==> src/rtl/decoder_pkg.sv <==
// decoder_pkg: shared types and helpers for the sequenced 3-to-8 decoder.
//   state_t  - FSM encoding (IDLE / HOLD / GAP)
//   CNT_W    - width of the hold/gap cycle counter
//   onehot8  - 3-bit code to 8-bit one-hot word
package decoder_pkg;

  typedef enum logic [1:0] {
    IDLE = 2'd0,
    HOLD = 2'd1,
    GAP  = 2'd2
  } state_t;

  localparam int CNT_W = 8;

  function automatic logic [7:0] onehot8(input logic [2:0] code);
    return 8'b1 << code;
  endfunction

endpackage

==> src/rtl/decoder3to8.sv <==
// decoder3to8: combinational 3-to-8 one-hot decoder with enable.
// Ports:
//   i_en     in   1  1 = drive the one-hot word, 0 = all zero
//   i_code   in   3  code to decode
//   o_onehot out  8  1 << i_code when enabled, else 8'h00
module decoder3to8
  import decoder_pkg::*;
(
  input  logic       i_en,
  input  logic [2:0] i_code,
  output logic [7:0] o_onehot
);

  always_comb begin
    o_onehot = 8'h00;
    if (i_en) begin
      o_onehot = onehot8(i_code);
    end
  end

endmodule

==> src/rtl/decoder3to8_seq.sv <==
// decoder3to8_seq: sequenced 3-to-8 one-hot decoder.
// Takes 3-bit codes over a valid/ready handshake, drives 1<<code on D for
// HOLD_CYCLES cycles, then GAP_CYCLES all-zero cycles. One pending slot lets
// a second code be queued while the current one is being shown.
//
// Handshake: a code transfers on a rising edge where in_valid && in_ready.
// in_ready is combinational (= !pend_valid) and does not depend on in_valid;
// the source may hold in_valid with stable Q until the transfer happens.
//
// Ports:
//   clk       in   1  rising-edge clock
//   rst_n     in   1  asynchronous active-low reset
//   en        in   1  1 = run; 0 = freeze state, counter and D
//   in_valid  in   1  Q carries a code
//   in_ready  out  1  pending slot is empty
//   Q         in   3  code to decode
//   D         out  8  registered one-hot output (zero outside HOLD)
//   busy      out  1  registered, 1 in HOLD or GAP
//   done      out  1  registered one-cycle pulse after the last HOLD cycle
//   dbg_state out  2  current FSM state (state_t encoding)
module decoder3to8_seq
  import decoder_pkg::*;
#(
  parameter int HOLD_CYCLES = 4,
  parameter int GAP_CYCLES  = 1
) (
  input  logic       clk,
  input  logic       rst_n,
  input  logic       en,
  input  logic       in_valid,
  output logic       in_ready,
  input  logic [2:0] Q,
  output logic [7:0] D,
  output logic       busy,
  output logic       done,
  output logic [1:0] dbg_state
);

  localparam logic [CNT_W-1:0] HOLD_LAST = CNT_W'(HOLD_CYCLES - 1);
  localparam logic [CNT_W-1:0] GAP_LAST  = CNT_W'((GAP_CYCLES > 0) ? GAP_CYCLES - 1 : 0);
  localparam bit               HAS_GAP   = (GAP_CYCLES > 0);

  state_t           r_state;
  logic [CNT_W-1:0] r_cnt;
  logic [2:0]       r_active;
  logic             r_pend_valid;
  logic [2:0]       r_pend;
  logic [7:0]       r_d;
  logic             r_busy;
  logic             r_done;

  state_t           w_next_state;
  logic [CNT_W-1:0] w_next_cnt;
  logic [2:0]       w_next_active;
  logic             w_accept;
  logic             w_direct;
  logic             w_pend_take;
  logic             w_hold_last;
  logic             w_select;
  logic [7:0]       w_next_d;

  assign in_ready  = !r_pend_valid;
  assign w_accept  = in_valid && in_ready;
  // Only an idle, running block bypasses the pending slot.
  assign w_direct  = w_accept && (r_state == IDLE) && en;

  always_comb begin
    w_next_state  = r_state;
    w_next_cnt    = r_cnt;
    w_next_active = r_active;
    w_pend_take   = 1'b0;
    w_hold_last   = 1'b0;
    w_select      = 1'b0;
    if (en) begin
      case (r_state)
        IDLE: begin
          if (r_pend_valid) begin
            w_next_state  = HOLD;
            w_next_active = r_pend;
            w_next_cnt    = '0;
            w_pend_take   = 1'b1;
          end else if (w_direct) begin
            w_next_state  = HOLD;
            w_next_active = Q;
            w_next_cnt    = '0;
          end
        end
        HOLD: begin
          if (r_cnt == HOLD_LAST) begin
            w_hold_last = 1'b1;
            w_next_cnt  = '0;
            if (HAS_GAP) begin
              w_next_state = GAP;
            end else begin
              w_select = 1'b1;
            end
          end else begin
            w_next_cnt = r_cnt + 1'b1;
          end
        end
        GAP: begin
          if (r_cnt == GAP_LAST) begin
            w_next_cnt = '0;
            w_select   = 1'b1;
          end else begin
            w_next_cnt = r_cnt + 1'b1;
          end
        end
        default: begin
          w_next_state = IDLE;
          w_next_cnt   = '0;
        end
      endcase

      // End of a hold/gap sequence: chain straight into a queued code.
      if (w_select) begin
        if (r_pend_valid) begin
          w_next_state  = HOLD;
          w_next_active = r_pend;
          w_pend_take   = 1'b1;
        end else begin
          w_next_state = IDLE;
        end
      end
    end
  end

  // D is registered from the next-state view so the one-hot word appears in
  // the same cycle the FSM enters HOLD.
  decoder3to8 u_dec (
    .i_en     (w_next_state == HOLD),
    .i_code   (w_next_active),
    .o_onehot (w_next_d)
  );

  always_ff @(posedge clk or negedge rst_n) begin
    if (!rst_n) begin
      r_state  <= IDLE;
      r_cnt    <= '0;
      r_active <= 3'd0;
      r_d      <= 8'h00;
      r_busy   <= 1'b0;
      r_done   <= 1'b0;
    end else begin
      r_state  <= w_next_state;
      r_cnt    <= w_next_cnt;
      r_active <= w_next_active;
      r_d      <= w_next_d;
      r_busy   <= (w_next_state != IDLE);
      r_done   <= w_hold_last;
    end
  end

  // Take and accept are mutually exclusive: accept needs an empty slot,
  // take needs a full one.
  always_ff @(posedge clk or negedge rst_n) begin
    if (!rst_n) begin
      r_pend_valid <= 1'b0;
      r_pend       <= 3'd0;
    end else begin
      if (w_pend_take) begin
        r_pend_valid <= 1'b0;
      end
      if (w_accept && !w_direct) begin
        r_pend_valid <= 1'b1;
        r_pend       <= Q;
      end
    end
  end

  assign D         = r_d;
  assign busy      = r_busy;
  assign done      = r_done;
  assign dbg_state = r_state;

endmodule

==> config.mk <==
export PLATFORM = ihp-sg13g2
export DESIGN_NAME = decoder3to8_seq
export DESIGN_NICKNAME = d
export VERILOG_FILES = /design/src/rtl/decoder_pkg.sv /design/src/rtl/decoder3to8.sv /design/src/rtl/decoder3to8_seq.sv
export SDC_FILE = /design/constraint.sdc
export NUM_CORES = 1
export LEC_CHECK = 0
export BUFFER_PORTS_ARGS = -buffer_cell sg13g2_buf_4
export CORE_UTILIZATION = 30
export CTS_CLUSTER_DIAMETER = 100
export DETAILED_ROUTE_END_ITERATION = 12
export PLACE_DENSITY = 0.57
export SLEW_MARGIN = 15
export SYNTH_ARGS = -nofsm -noshare
export SYNTH_HDL_FRONTEND = slang
export SYNTH_SLANG_ARGS = --single-unit
==> constraint.sdc <==
create_clock -name clk -period 2.2 [get_ports clk]
set_input_delay 0.11 -clock clk [delete_from_list [all_inputs] [get_ports clk]]
set_output_delay 0.11 -clock clk [all_outputs]
set_load 0.02 [all_outputs]
==> results.md, run 1 <==
Critical path:
- The setup path with the least slack is of type register to register.
- STA classifies the critical path startpoint as a register.
- The maximum cell stage delay along the critical path is 300 ps.
- The worst path arrival time is 1540 ps.
- The signal on the critical path passes through nor4_1 > a21o_2 > a22oi_1 > a221oi_1 > and3_1.
- The critical path endpoint category is a register.
- At the worst endpoint, the required time is 2280 ps.
- For this design, the slowest cell found on the critical path is nor4_1.
- Of all nets on the critical path, the largest fanout is 7.
- The logic depth of the worst register-to-register path is 5.

Finish:
- After the last flow step, the layout net total stands at 179.
- In the layout the commonest cells are dfrbpq_1 (27), buf_4 (24), nor2_1 (17).
- Of the cells placed in the final design, the portion with a size suffix greater than 1 is 20.5%.
- The growth of design area from synthesis to finish is 15.0%.
- The number of antenna repair diodes is 0.
- Cells fill 36.4% of the core in the end.
- The most common library cell in the layout ignoring fill and taps is dfrbpq_1.

CTS:
- The clock transition at the register clock pins on the worst setup and hold paths after CTS is 50 ps.
- The longest clock path from root to sink contains 2 buffers.
- The post-CTS resize count is 0.
- The post-CTS setup buffer count is 0.
- In this run, CTS created clock tree buffers numbering 5.
- Clock latency on the worst-skew pair, taken at its later pin, is 200 ps.
- CTS built an H-tree with a depth of 2.
- After clock tree synthesis, the flow added hold-fix buffers numbering 0.
- The root buffer cell is buf_4.
- The number of sinks driven by the clock tree is 27.
- The TritonCTS clock tree is done.

Synth:
- The synthesized instance count is 142.
- The post-synthesis instance area is 2500 um^2.
- The portion of netlist area occupied by mux cells is 0.727%.
- Of the total synthesized cell area, the portion taken by AND, OR, NAND and NOR gates is 30.5%.
- Counting distinct cell types in the post-synthesis netlist gives 33.
- After synthesis, the cell types taking the most area are dfrbpq_1 (53%), nor2_1 (4.9%), nand3b_1 (3.6%).
- The main combinational cell family by area after synthesis is simple AND/OR/NAND/NOR gates.
- The area share of the leading cell type in the synthesized netlist is 53.0%.
- Counting every net in the synthesized netlist gives 149.
- Each instance of the synthesized netlist takes up on average 17.6 um^2.
- dfrbpq_1 takes more of the synthesized area than any other cell.
- The synthesized-area fraction occupied by ao, oa, aoi and oai cells is 9.01%.
- Synthesis inferred 27 register bits.
- The sequential fraction of the synthesis area is 53.0%.
- For this run, the number of Yosys warnings is 1.
- The xor/xnor share of the synthesized area is 3.49%.

Pwr:
- Overall power consumption after layout is estimated at 1.64 mW.
- The power density of the placed cells is 571 nW/um^2.
- For this design the static power due to leakage is 327 nW.
- Of the total power, the share spent switching nets is 27.2%.
- The clock network accounts for 11.5% of the total power.
- The internal power is 1.19 mW.
- IR analysis of the VDD net gives a maximum drop of 0.00346 V.
- The combinational group share of total power is 31.1%.
- In this run, flip-flops and latches consume 57.4% of the power.
- The net switching power is 0.446 mW.

STA:
- Measured against its own limit, the worst slew margin works out to 85.6%.
- The worst setup skew after layout is 5.92 ps.
- The worst path needs 1460 ps of the cycle, external delays included.
- The number of max-fanout violations in the final report is 0.
- The final count of pins violating max slew is 0.
- The final-report setup violation count is 0.
- The top achievable clock speed is 0.684 GHz.
- The number of failing hold endpoints at the final stage is 0.
- For the pin with the worst max-slew slack, the measured transition is 360 ps.
- The setup total negative slack is 0 ps.
- Dividing the final minimum period by the clock period gives 66.4%.
- Setup repair after global routing left no endpoint under its margin.

Floorplanning:
- Tap insertion was completed with 0 tapcells.
- Pin placement for this block handled 20 I/O pins.
- Measured along the x axis, the die boundary spans 126 um.
- The die area is 15900 um^2.
- The count of standard-cell rows is 23.
- The region available for standard cell placement spans 7890 um^2.
- Measured along the y axis, the die boundary spans 126 um.
- For this configuration, the core starts out at a cell density of 31.7%.

Detailed routing:
- The remaining number of nets flagged by the antenna check after routing is 0.
- The routed length per instance is 24.5 um.
- For this block, the initial DRC count from the detailed router was 61.
- For this block, the via count after detailed routing is 1078.
- Summed over all layers, the routed wires come to 4190 um.
- In the routed layout, each cell is associated on average with a via count of 6.30.
- In the routed design, unresolved DRC markers number 0.
- The detailed-router iteration count before antenna repair is 4.

Global routing:
- The wire length of the first global-routing pass is 6720 um.
- For this run the aggregate overflow at the end of global routing stands at 0.
- The total track usage is 3.85%.
- Entering global routing, the biggest net connects 9 pins.
- The via count of the first global-routing pass was 1095.
- The initial antenna violation count is 0.

Hold path:
- The worst hold path belongs to the class input port to async pin.

Place:
- The routability congestion estimate is 0.455.
- Port buffering added 19 buffers.
- The sum of net half-perimeters after detailed placement is 3250 um.

Job:
- The number of max-capacitance violations reported is 0.

Run status:
- The flow ran to the end, and the final reports show no timing, DRC or antenna violations.
-- registers in the layout, summed over array words and instances (netlist names) --
signal	count
dbg_state	2
D	8
r_cnt	8
busy	1
done	1
r_active	3
r_pend_valid	1
r_pend	3
-- metal layers --
| metal | track usage, % | up-vias | wire length [um] |
|---|---|---|---|
| Metal1 | - | 577 | - |
| Metal2 | 10.2 | 490 | 2360 |
| Metal3 | 5.77 | 11 | 1780 |
| Metal4 | 0 | 0 | 57 |
| Metal5 | 0 | - | 0 |
-- critical path: cells and delay by family (launching register included) --
kind | cells | cell delay (ps)
DFF | 1 | 240
and+or+nand+nor | 2 | 470
AOI/OAI and AO/OA | 3 | 620
-- area by class of cell --
cell class              instances  area (um^2)
flip-flops and latches         27         1320
inverters                      12         68.9
fillers                       506         5020
clock buffers                   5         72.6
multi-input cells             102         1090
repair buffers                 24          312
clock inverters                 1         5.44
-- cells by family after synthesis --
logic type                count (synthesis)
xor gates and xnor gates                  6
muxes                                     1
and+or+nand+nor                          74
buffers and inverters                    13
DFF                                      27
AOI/OAI and AO/OA                        21
-- power by group through the flow --
| stage | registers [mW] | logic [mW] | clock network [mW] |
|---|---|---|---|
| 3_5_place_dp | 0.950 | 0.513 | 0 |
| 2_1_floorplan | 0.967 | 0.316 | 0 |
| 3_3_place_gp | 0.950 | 0.512 | 0 |
| 5_1_grt | 0.954 | 0.569 | 0.211 |
| 4_1_cts | 0.942 | 0.518 | 0.196 |
| 6_report | 0.941 | 0.510 | 0.190 |
-- worst paths after layout --
path	slack, ps	endpoint	start
setup reg to reg	740	D[5]$_DFF_PN0_	r_cnt[1]$_DFFE_PN0P_
min in group clk	110	r_pend[1]$_DFFE_PN0P_	Q[1]
hold reg to reg	290	r_pend[1]$_DFFE_PN0P_	r_pend[1]$_DFFE_PN0P_
setup / recovery	740	D[5]$_DFF_PN0_	r_cnt[1]$_DFFE_PN0P_
max in group asynchronous	1570	D[0]$_DFF_PN0_	rst_n
hold / removal	110	r_cnt[1]$_DFFE_PN0P_	rst_n
-- cells in the mapped netlist, drive strengths merged --
library cell and instances:
a221oi 2, nand3 5, mux2 1, dfrbpq 27, xnor2 5, or3 3, o21ai 6, a22oi 4
or4 2, or2 2, nor4 5, nor2b 3, inv 12, nand3b 7, nand2 11, and4 3
a21o 4, a21oi 5, xor2 1, nor2 17, buf 1, nand2b 3, and2 3, nand4 1
nor3 5, and3 4
-- through the flow --
stage	worst slack, ps	hold WS (ps)	area, um^2	std cells
2_1_floorplan	976	207	2500	142
3_3_place_gp	801	276	2790	165
3_5_place_dp	761	285	2790	165
4_1_cts	733	105	2870	171
5_1_grt	580	102	2870	171
6_report	738	108	2870	171
(Power assumes the default switching activity.)
==> run 2, diff against run 1 <==
PLACE_DENSITY = 0.59   (was 0.57)
clock period = 1.2 ns   (was 2.2 ns; I/O delays follow)
==> run 2 against run 1 <==
  * The run now ends with negative setup slack unresolved
  * Hold slack got worse by 54 ps
  * Combinational power rose by 140%
  * Total power rose by 100%
  * Utilization rose by 4.8 points
  * Final cell count rose by 25%
  * Sequential power rose by 81%
  * Global-route usage rose by 0.39 points
  * Critical path depth rose by 2
  * Maximum frequency rose by 20%
  * Clock skew rose by 3.3 ps
  * Largest cell class unchanged
  * Highest routed layer unchanged
==> results.md, run 2 (same netlist as run 1, synthesis figures left out) <==
Finish:
- The most common library cell in the layout ignoring fill and taps is buf_1.
- The number of antenna repair diodes was 0 (unchanged).
- The post-route cell area is 3250 um^2 (+13%).
- The share of layout cells above drive strength 1 is 26.6% (+6.2 points).
- The fraction of the core area covered by cells at the end of the flow was 41.2% (+4.8 points).
- The number of nets in the final layout is 221 (+23%).
- The number of standard cells in the layout, taps in and fillers out came to 214 (+25%).
- Relative to the synthesized area, the layout overhead comes to 30.2%.
- In the layout the commonest cells are buf_1 (41), buf_4 (24), dfrbpq_1 (18).

Floorplanning:
- The count of standard-cell rows is 23 (unchanged).
- The die area is 15900 um^2 (unchanged).
- The effective utilization at floorplan was 31.7% (unchanged).
- The die width came to 126 um (unchanged).
- The number of placed I/O pins is 20 (unchanged).
- The die height came to 126 um (unchanged).
- The number of tap cells inserted is 0 (unchanged).
- The core box area is 7890 um^2 (unchanged).

Pwr:
- The power density of the placed cells is 1020 nW/um^2 (+78%).
- The net switching power was 0.909 mW (+100%).
- The portion of total power attributed to sequential cells is 51.6% (-5.8 points).
- The peak supply drop came to 0.00526 V (+52%).
- The sum of internal, switching and leakage power is 3.30 mW (+100%).
- The combinational group share of total power is 37.6% (+6.5 points).
- The internal power came to 2.39 mW (+100%).
- The proportion of power drawn by the clock network was 10.8% (-0.7 points).
- The fraction of power spent switching nets is 27.5% (+0.34 points).
- The reported leakage power was 304 nW (-7.3%).

CTS:
- The later-pin clock latency in the skew report is 200 ps (about the same).
- The hold buffer count at cts is 0 (unchanged).
- The CTS buffer count is 5 (unchanged).
- The H-tree depth came to 2 (unchanged).
- The maximum clock insertion buffer count is 2 (unchanged).
- The TritonCTS clock tree is done.
- The root buffer cell is buf_4.
- The number of sinks driven by the clock tree is 27 (unchanged).
- The clock transition at the register clock pins on the worst setup and hold paths after CTS is 50 ps (about the same).

Detailed routing:
- The routed length on Metal4 is 181 um (+220%).
- The total wirelength of the detailed-routed design is 4620 um (+10%).
- The detailed-router iteration count before antenna repair is 4 (unchanged).
- The routed length per instance was 21.6 um (-12%).
- The via count of the routed design was 1248 (+16%).
- The detailed-routed wire length on Metal3 came to 2000 um (+12%).
- The DRC violation count after routing came to 0 (unchanged).
- The wire length the detailed router placed on Metal2 is 2450 um (+3.7%).
- The remaining number of nets flagged by the antenna check after routing is 0 (unchanged).
- The via density per instance is 5.83 (-7.5%).
- The starting DRC count in detailed routing is 77 (+26%).

Global routing:
- The wire length of the first global-routing pass came to 7470 um (+11%).
- The Metal3 layer usage reported by global route is 6.58% (+0.81 points).
- The most used routing layer is Metal2.
- The Metal4 track utilization from global routing is 0% (unchanged).
- The via count of the first global-routing pass is 1236 (+13%).
- The total track usage is 4.24% (+0.39 points).
- The overflow left after global routing came to 0 (unchanged).
- The initial antenna violation count is 0 (unchanged).
- The Metal2 track utilization from global routing is 10.9% (+0.75 points).
- The maximum number of pins on one net before global-route repair is 9 (unchanged).

Critical path:
- The critical path goes through nor4_2 > buf_1 > nand3_1 > a221oi_1 > buf_2 > a221oi_1 > and3_1.
- The cell with the biggest individual delay on the critical path is dfrbpq_2.
- The critical path class is register to register.
- The required time reported for the critical path endpoint is 1280 ps (-1000 ps).
- The largest driver fanout on the critical path is 4 (-3).
- Among the stages of the critical path, the cell type that occurs most often is a221oi_1.
- The worst path arrival time came to 1300 ps (-240 ps).
- The category of the worst setup path launch point is a register.
- The maximum cell stage delay along the critical path is 200 ps (-100 ps).
- STA classifies the critical path endpoint as a register.

STA:
- The worst setup skew after layout is 9.26 ps (+3.34 ps).
- The number of failing hold endpoints at the final stage was 0 (unchanged).
- The actual slew at the worst max-slew pin came to 252 ps (-108 ps).
- The worst hold margin came to 54.4 ps (-53.7 ps).
- Setup repair after global routing could not meet its margin everywhere.
- The final clock period utilization by the worst path is 101% (+35 points).
- The final critical-path setup slack is -15.9 ps (-754 ps).
- The final count of pins violating max slew is 0 (unchanged).
- The top achievable clock speed is 0.822 GHz (+20%).
- The shortest period the worst path allows is 1220 ps (-246 ps).
- The remaining max-slew budget at the tightest pin came to 89.9% (+4.3 points).
- The final-report setup violation count is 4 (+4).
- The setup total negative slack is -42.9 ps (-42.9 ps).
- The number of max-fanout violations in the final report was 0 (unchanged).

Hold path:
- The worst hold path class is input port to register.

Place:
- The sum of net half-perimeters after detailed placement is 3760 um (+16%).
- The instance count after placement with tap cells included was 199 (+21%).
- The post-placement worst setup slack is -33.5 ps (-795 ps).
- The post-place instance area is 3060 um^2 (+9.6%).
- The routability congestion estimate is 0.449 (-1.3%).
- The count of port buffers added during placement is 19 (unchanged).

Run status:
- The checks that failed: negative setup slack.
- The run finished, with violations left.

Job:
- The number of max-capacitance violations reported was 0 (unchanged).
[run 2: path summary, 6_finish.rpt]
kind	slack, ps	endpoint	from	depth (start not counted)
worst min-delay path	50	r_pend[0]$_DFFE_PN0P_	Q[0]	3
worst min register to register	300	r_pend[1]$_DFFE_PN0P_	r_pend[1]$_DFFE_PN0P_	2
worst max register to register	-20	D[6]$_DFF_PN0_	r_cnt[3]$_DFFE_PN0P_	7
worst max-delay path	-20	D[6]$_DFF_PN0_	r_cnt[3]$_DFFE_PN0P_	7
min in group asynchronous	60	busy$_DFF_PN0_	rst_n	1
max in group asynchronous	860	r_cnt[7]$_DFFE_PN0P_	rst_n	2
[run 2: final cells by class]
type,instances,area (um^2)
clock buffers,6,79.8
repair buffers,66,630
inverters,12,78.0
fillers,509,4640
flip-flops and latches,27,1340
multi-input cells,102,1120
clock inverters,1,5.44
[run 2: repair_timing]
| item | in CTS | in global routing |
|---|---|---|
| pin swaps | 3 | 19 |
| resized for setup | 3 | 12 |
| setup buffers | 1 | 9 |
| setup endpoints to repair | 8 | 14 |
[run 2: power by group through the flow]
stage               combinational, mW  clock (mW)  sequential, mW
global placement                 1.11           0            1.71
CTS                              1.17       0.369            1.70
global route                     1.38       0.413            1.72
floorplan                       0.584           0            1.78
finish                           1.24       0.357            1.70
detailed placement               1.13           0            1.71
[run 2: per-layer routing]
layer	vias to the layer above	share of wire, %
Metal5	-	0
Metal1	666	-
Metal3	28	43
Metal4	0	3.9
Metal2	554	53
[run 2: critical path: cells and delay by family (launching register included)]
family	cells	cell delay, ps
compound gates	2	260
buf+inv	2	240
flops	1	200
simple gates	3	400
==> run 3, diff against run 2 <==
CELL_PAD_IN_SITES_DETAIL_PLACEMENT = 2   (was default)
CELL_PAD_IN_SITES_GLOBAL_PLACEMENT = 2   (was default)
PLACE_DENSITY = 0.78   (was 0.59)
SLEW_MARGIN = 20   (was 15)
==> run 3 against run 2 <==
  * The flow still finishes with violations (negative setup slack)
  * Setup slack worse by 19 ps
  * Hold slack better by 14 ps
  * Sequential share of layout area down 0.62 points
  * Utilization up 0.58 points
  * Final cell count up 0.93%
  * Non-clock buffer count up 1
  * Register-to-register slack worse by 20 ps
  * First-iteration DRC count down 75%
  * Via count up 7.5%
==> results.md, run 3 (same netlist as run 1, synthesis figures left out) <==
Finish:
- The growth of design area from synthesis to finish is 32.0%.
- The number of antenna repair diodes came to 0 (unchanged).
- The number of standard cells in the layout, taps in and fillers out is 216 (+0.93%).
- The library cell used most frequently in the layout, excluding fill and tap cells, is buf_1.
- Leaving out fill and tap cells, the most frequent cells in the layout are buf_1 (38), buf_4 (26), dfrbpq_1 (19).
- The share of layout cells above drive strength 1 is 27.3% (+0.68 points).
- The number of nets in the final layout came to 222 (+0.45%).
- The post-route cell area is 3300 um^2 (+1.4%).

STA:
- The final-report setup violation count is 9 (+5).
- The top achievable clock speed is 0.810 GHz (-1.5%).
- The final clock period utilization by the worst path came to 103% (+1.6 points).
- The remaining max-slew budget at the tightest pin is 88.9% (-1.0 points).
- The final count of pins violating max slew is 0 (unchanged).
- Setup repair after global routing could not meet its margin everywhere.
- The actual slew at the worst max-slew pin is 278 ps (+25.6 ps).
- The number of failing hold endpoints at the final stage was 0 (unchanged).
- The worst setup skew after layout is 5.09 ps (-4.17 ps).
- The number of max-fanout violations in the final report is 0 (unchanged).
- The shortest period the worst path allows was 1230 ps (+18.6 ps).
- The final critical-path setup slack is -34.6 ps (-18.6 ps).

CTS:
- The clock transition at the register clock pins on the worst setup and hold paths after CTS is 50 ps (about the same).
- The CTS buffer count is 5 (unchanged).
- The TritonCTS clock tree is done.
- The later-pin clock latency in the skew report was 200 ps (about the same).
- The number of sinks driven by the clock tree was 27 (unchanged).
- The H-tree depth is 2 (unchanged).
- The maximum clock insertion buffer count came to 2 (unchanged).
- The root buffer cell is buf_4.

Critical path:
- The cell with the biggest individual delay on the critical path is or4_1.
- The worst path arrival time is 1310 ps (about the same).
- The critical path goes through or4_1 > or3_1 > a21o_1 > a221oi_1 > buf_2 > and3_1.
- The number of buffers and inverters on the critical path is 1 (-1).
- The worst setup path is of the register to register kind.
- Among cell families on the critical path, the largest total delay comes from simple AND/OR/NAND/NOR gates.
- The category of the worst setup path launch point is a register.
- The logic depth of the worst register-to-register path is 6 (-1).
- The largest driver fanout on the critical path is 4 (unchanged).
- The required time reported for the critical path endpoint was 1280 ps (about the same).
- The maximum cell stage delay along the critical path is 250 ps (+50 ps).
- The instance count on the critical path is 6 (-1).
- The critical path endpoint category is a register.

Floorplanning:
- The die area is 15900 um^2 (unchanged).
- The number of placed I/O pins is 20 (unchanged).
- The number of tap cells inserted is 0 (unchanged).
- The die width is 126 um (unchanged).
- The effective utilization at floorplan is 31.7% (unchanged).
- The count of standard-cell rows is 23 (unchanged).
- The die height is 126 um (unchanged).
- The core box area is 7890 um^2 (unchanged).

Pwr:
- The sum of internal, switching and leakage power is 3.41 mW (+3.2%).
- The peak supply drop was 0.00596 V (+13%).
- The power density of the placed cells is 1030 nW/um^2 (+1.8%).
- The reported leakage power is 299 nW (-1.3%).

Detailed routing:
- The remaining number of nets flagged by the antenna check after routing is 0 (unchanged).
- The DRC violation count after routing is 0 (unchanged).
- The starting DRC count in detailed routing came to 19 (-75%).
- The total wirelength of the detailed-routed design is 6060 um (+31%).
- The via density per instance is 6.21 (+6.5%).
- The routed length per instance is 28.1 um (+30%).
- The via count of the routed design came to 1341 (+7.5%).
- The detailed-router iteration count before antenna repair is 4 (unchanged).

Place:
- The instance count after placement with tap cells included came to 195 (-2.0%).
- The sum of net half-perimeters after detailed placement is 4500 um (+19%).
- The count of port buffers added during placement is 19 (unchanged).
- The routability congestion estimate is 0.458 (+2.2%).
- The post-place instance area came to 3060 um^2 (-0.18%).

Job:
- The number of max-capacitance violations reported is 0 (unchanged).

Global routing:
- The overflow left after global routing came to 0 (unchanged).
- The wire length of the first global-routing pass is 9470 um (+27%).
- The maximum number of pins on one net before global-route repair is 9 (unchanged).
- The total track usage is 5.42% (+1.2 points).
- The initial antenna violation count is 0 (unchanged).
- The via count of the first global-routing pass was 1416 (+15%).

Hold path:
- The worst hold path belongs to the class input port to async pin.

Run status:
- The flow ran to the end, but the final reports show violations.
- The checks that failed: negative setup slack.
## run 3: changes by cell type in the layout (fill, tap and decap cells not counted), sizes merged
cell / change
buf: +2
## run 3: routing by layer
metal	GRT usage (%)	routed length [um]	vias to the layer above
Metal1	-	-	668
Metal2	14.5	3460	644
Metal3	7.48	2350	29
Metal4	0.658	254	0
Metal5	0	0	-
## run 3: report_power, final
part | switching [mW] | total, mW | internal (mW)
clock | 0.198 | 0.374 | 0.176
combinational | 0.711 | 1.33 | 0.619
sequential | 0.0976 | 1.71 | 1.61
total | 1.01 | 3.41 | 2.40
## run 3: layout make-up
type                    instances  area [um^2]
flip-flops and latches         27         1340
clock buffers                   7         87.1
inverters                      12         78.0
repair buffers                 67          671
fillers                       536         4590
clock inverters                 1         5.44
multi-input cells             102         1120
## run 3: worst paths after layout
check | from | slack (ps) | endpoint
max reg2reg | r_cnt[5]$_DFFE_PN0P_ | -30 | D[7]$_DFF_PN0_
min | rst_n | 70 | r_active[1]$_DFF_PN0_
min reg2reg | r_pend[0]$_DFFE_PN0P_ | 300 | r_pend[0]$_DFFE_PN0P_
max | r_cnt[5]$_DFFE_PN0P_ | -30 | D[7]$_DFF_PN0_
min in group clk | Q[0] | 70 | r_pend[0]$_DFFE_PN0P_
max in group asynchronous | rst_n | 840 | r_pend_valid$_DFFE_PN0P_
## run 3: metrics by stage
| stage | util (%) | hold WS [ps] | worst slack (ps) | setup TNS, ps |
|---|---|---|---|---|
| 4_1_cts | 41.0 | 63.7 | 0.0836 | 0 |
| 6_report | 41.8 | 68.2 | -34.6 | -237 |
| 2_1_floorplan | - | 157 | -12.3 | -36.8 |
| 3_5_place_dp | 38.8 | 267 | -103 | -538 |
| 5_1_grt | 41.8 | 62.1 | -123 | -1050 |
| 3_3_place_gp | 38.8 | 263 | -43.3 | -132 |
## run 3: worst reg2reg max path: stages (launching register included)
cell,delay [ps]
dfrbpq_2,200
or4_1,250
or3_1,160
a21o_1,120
a221oi_1,150
buf_2,130
and3_1,110
## run 3: what timing repair did
item                       4_1_cts  5_1_grt
hold endpoints to repair         0        0
setup buffers                    9        5
hold buffers                     0        0
pin swaps                       10       12
setup endpoints to repair       11       16
gates resized for setup          6        8
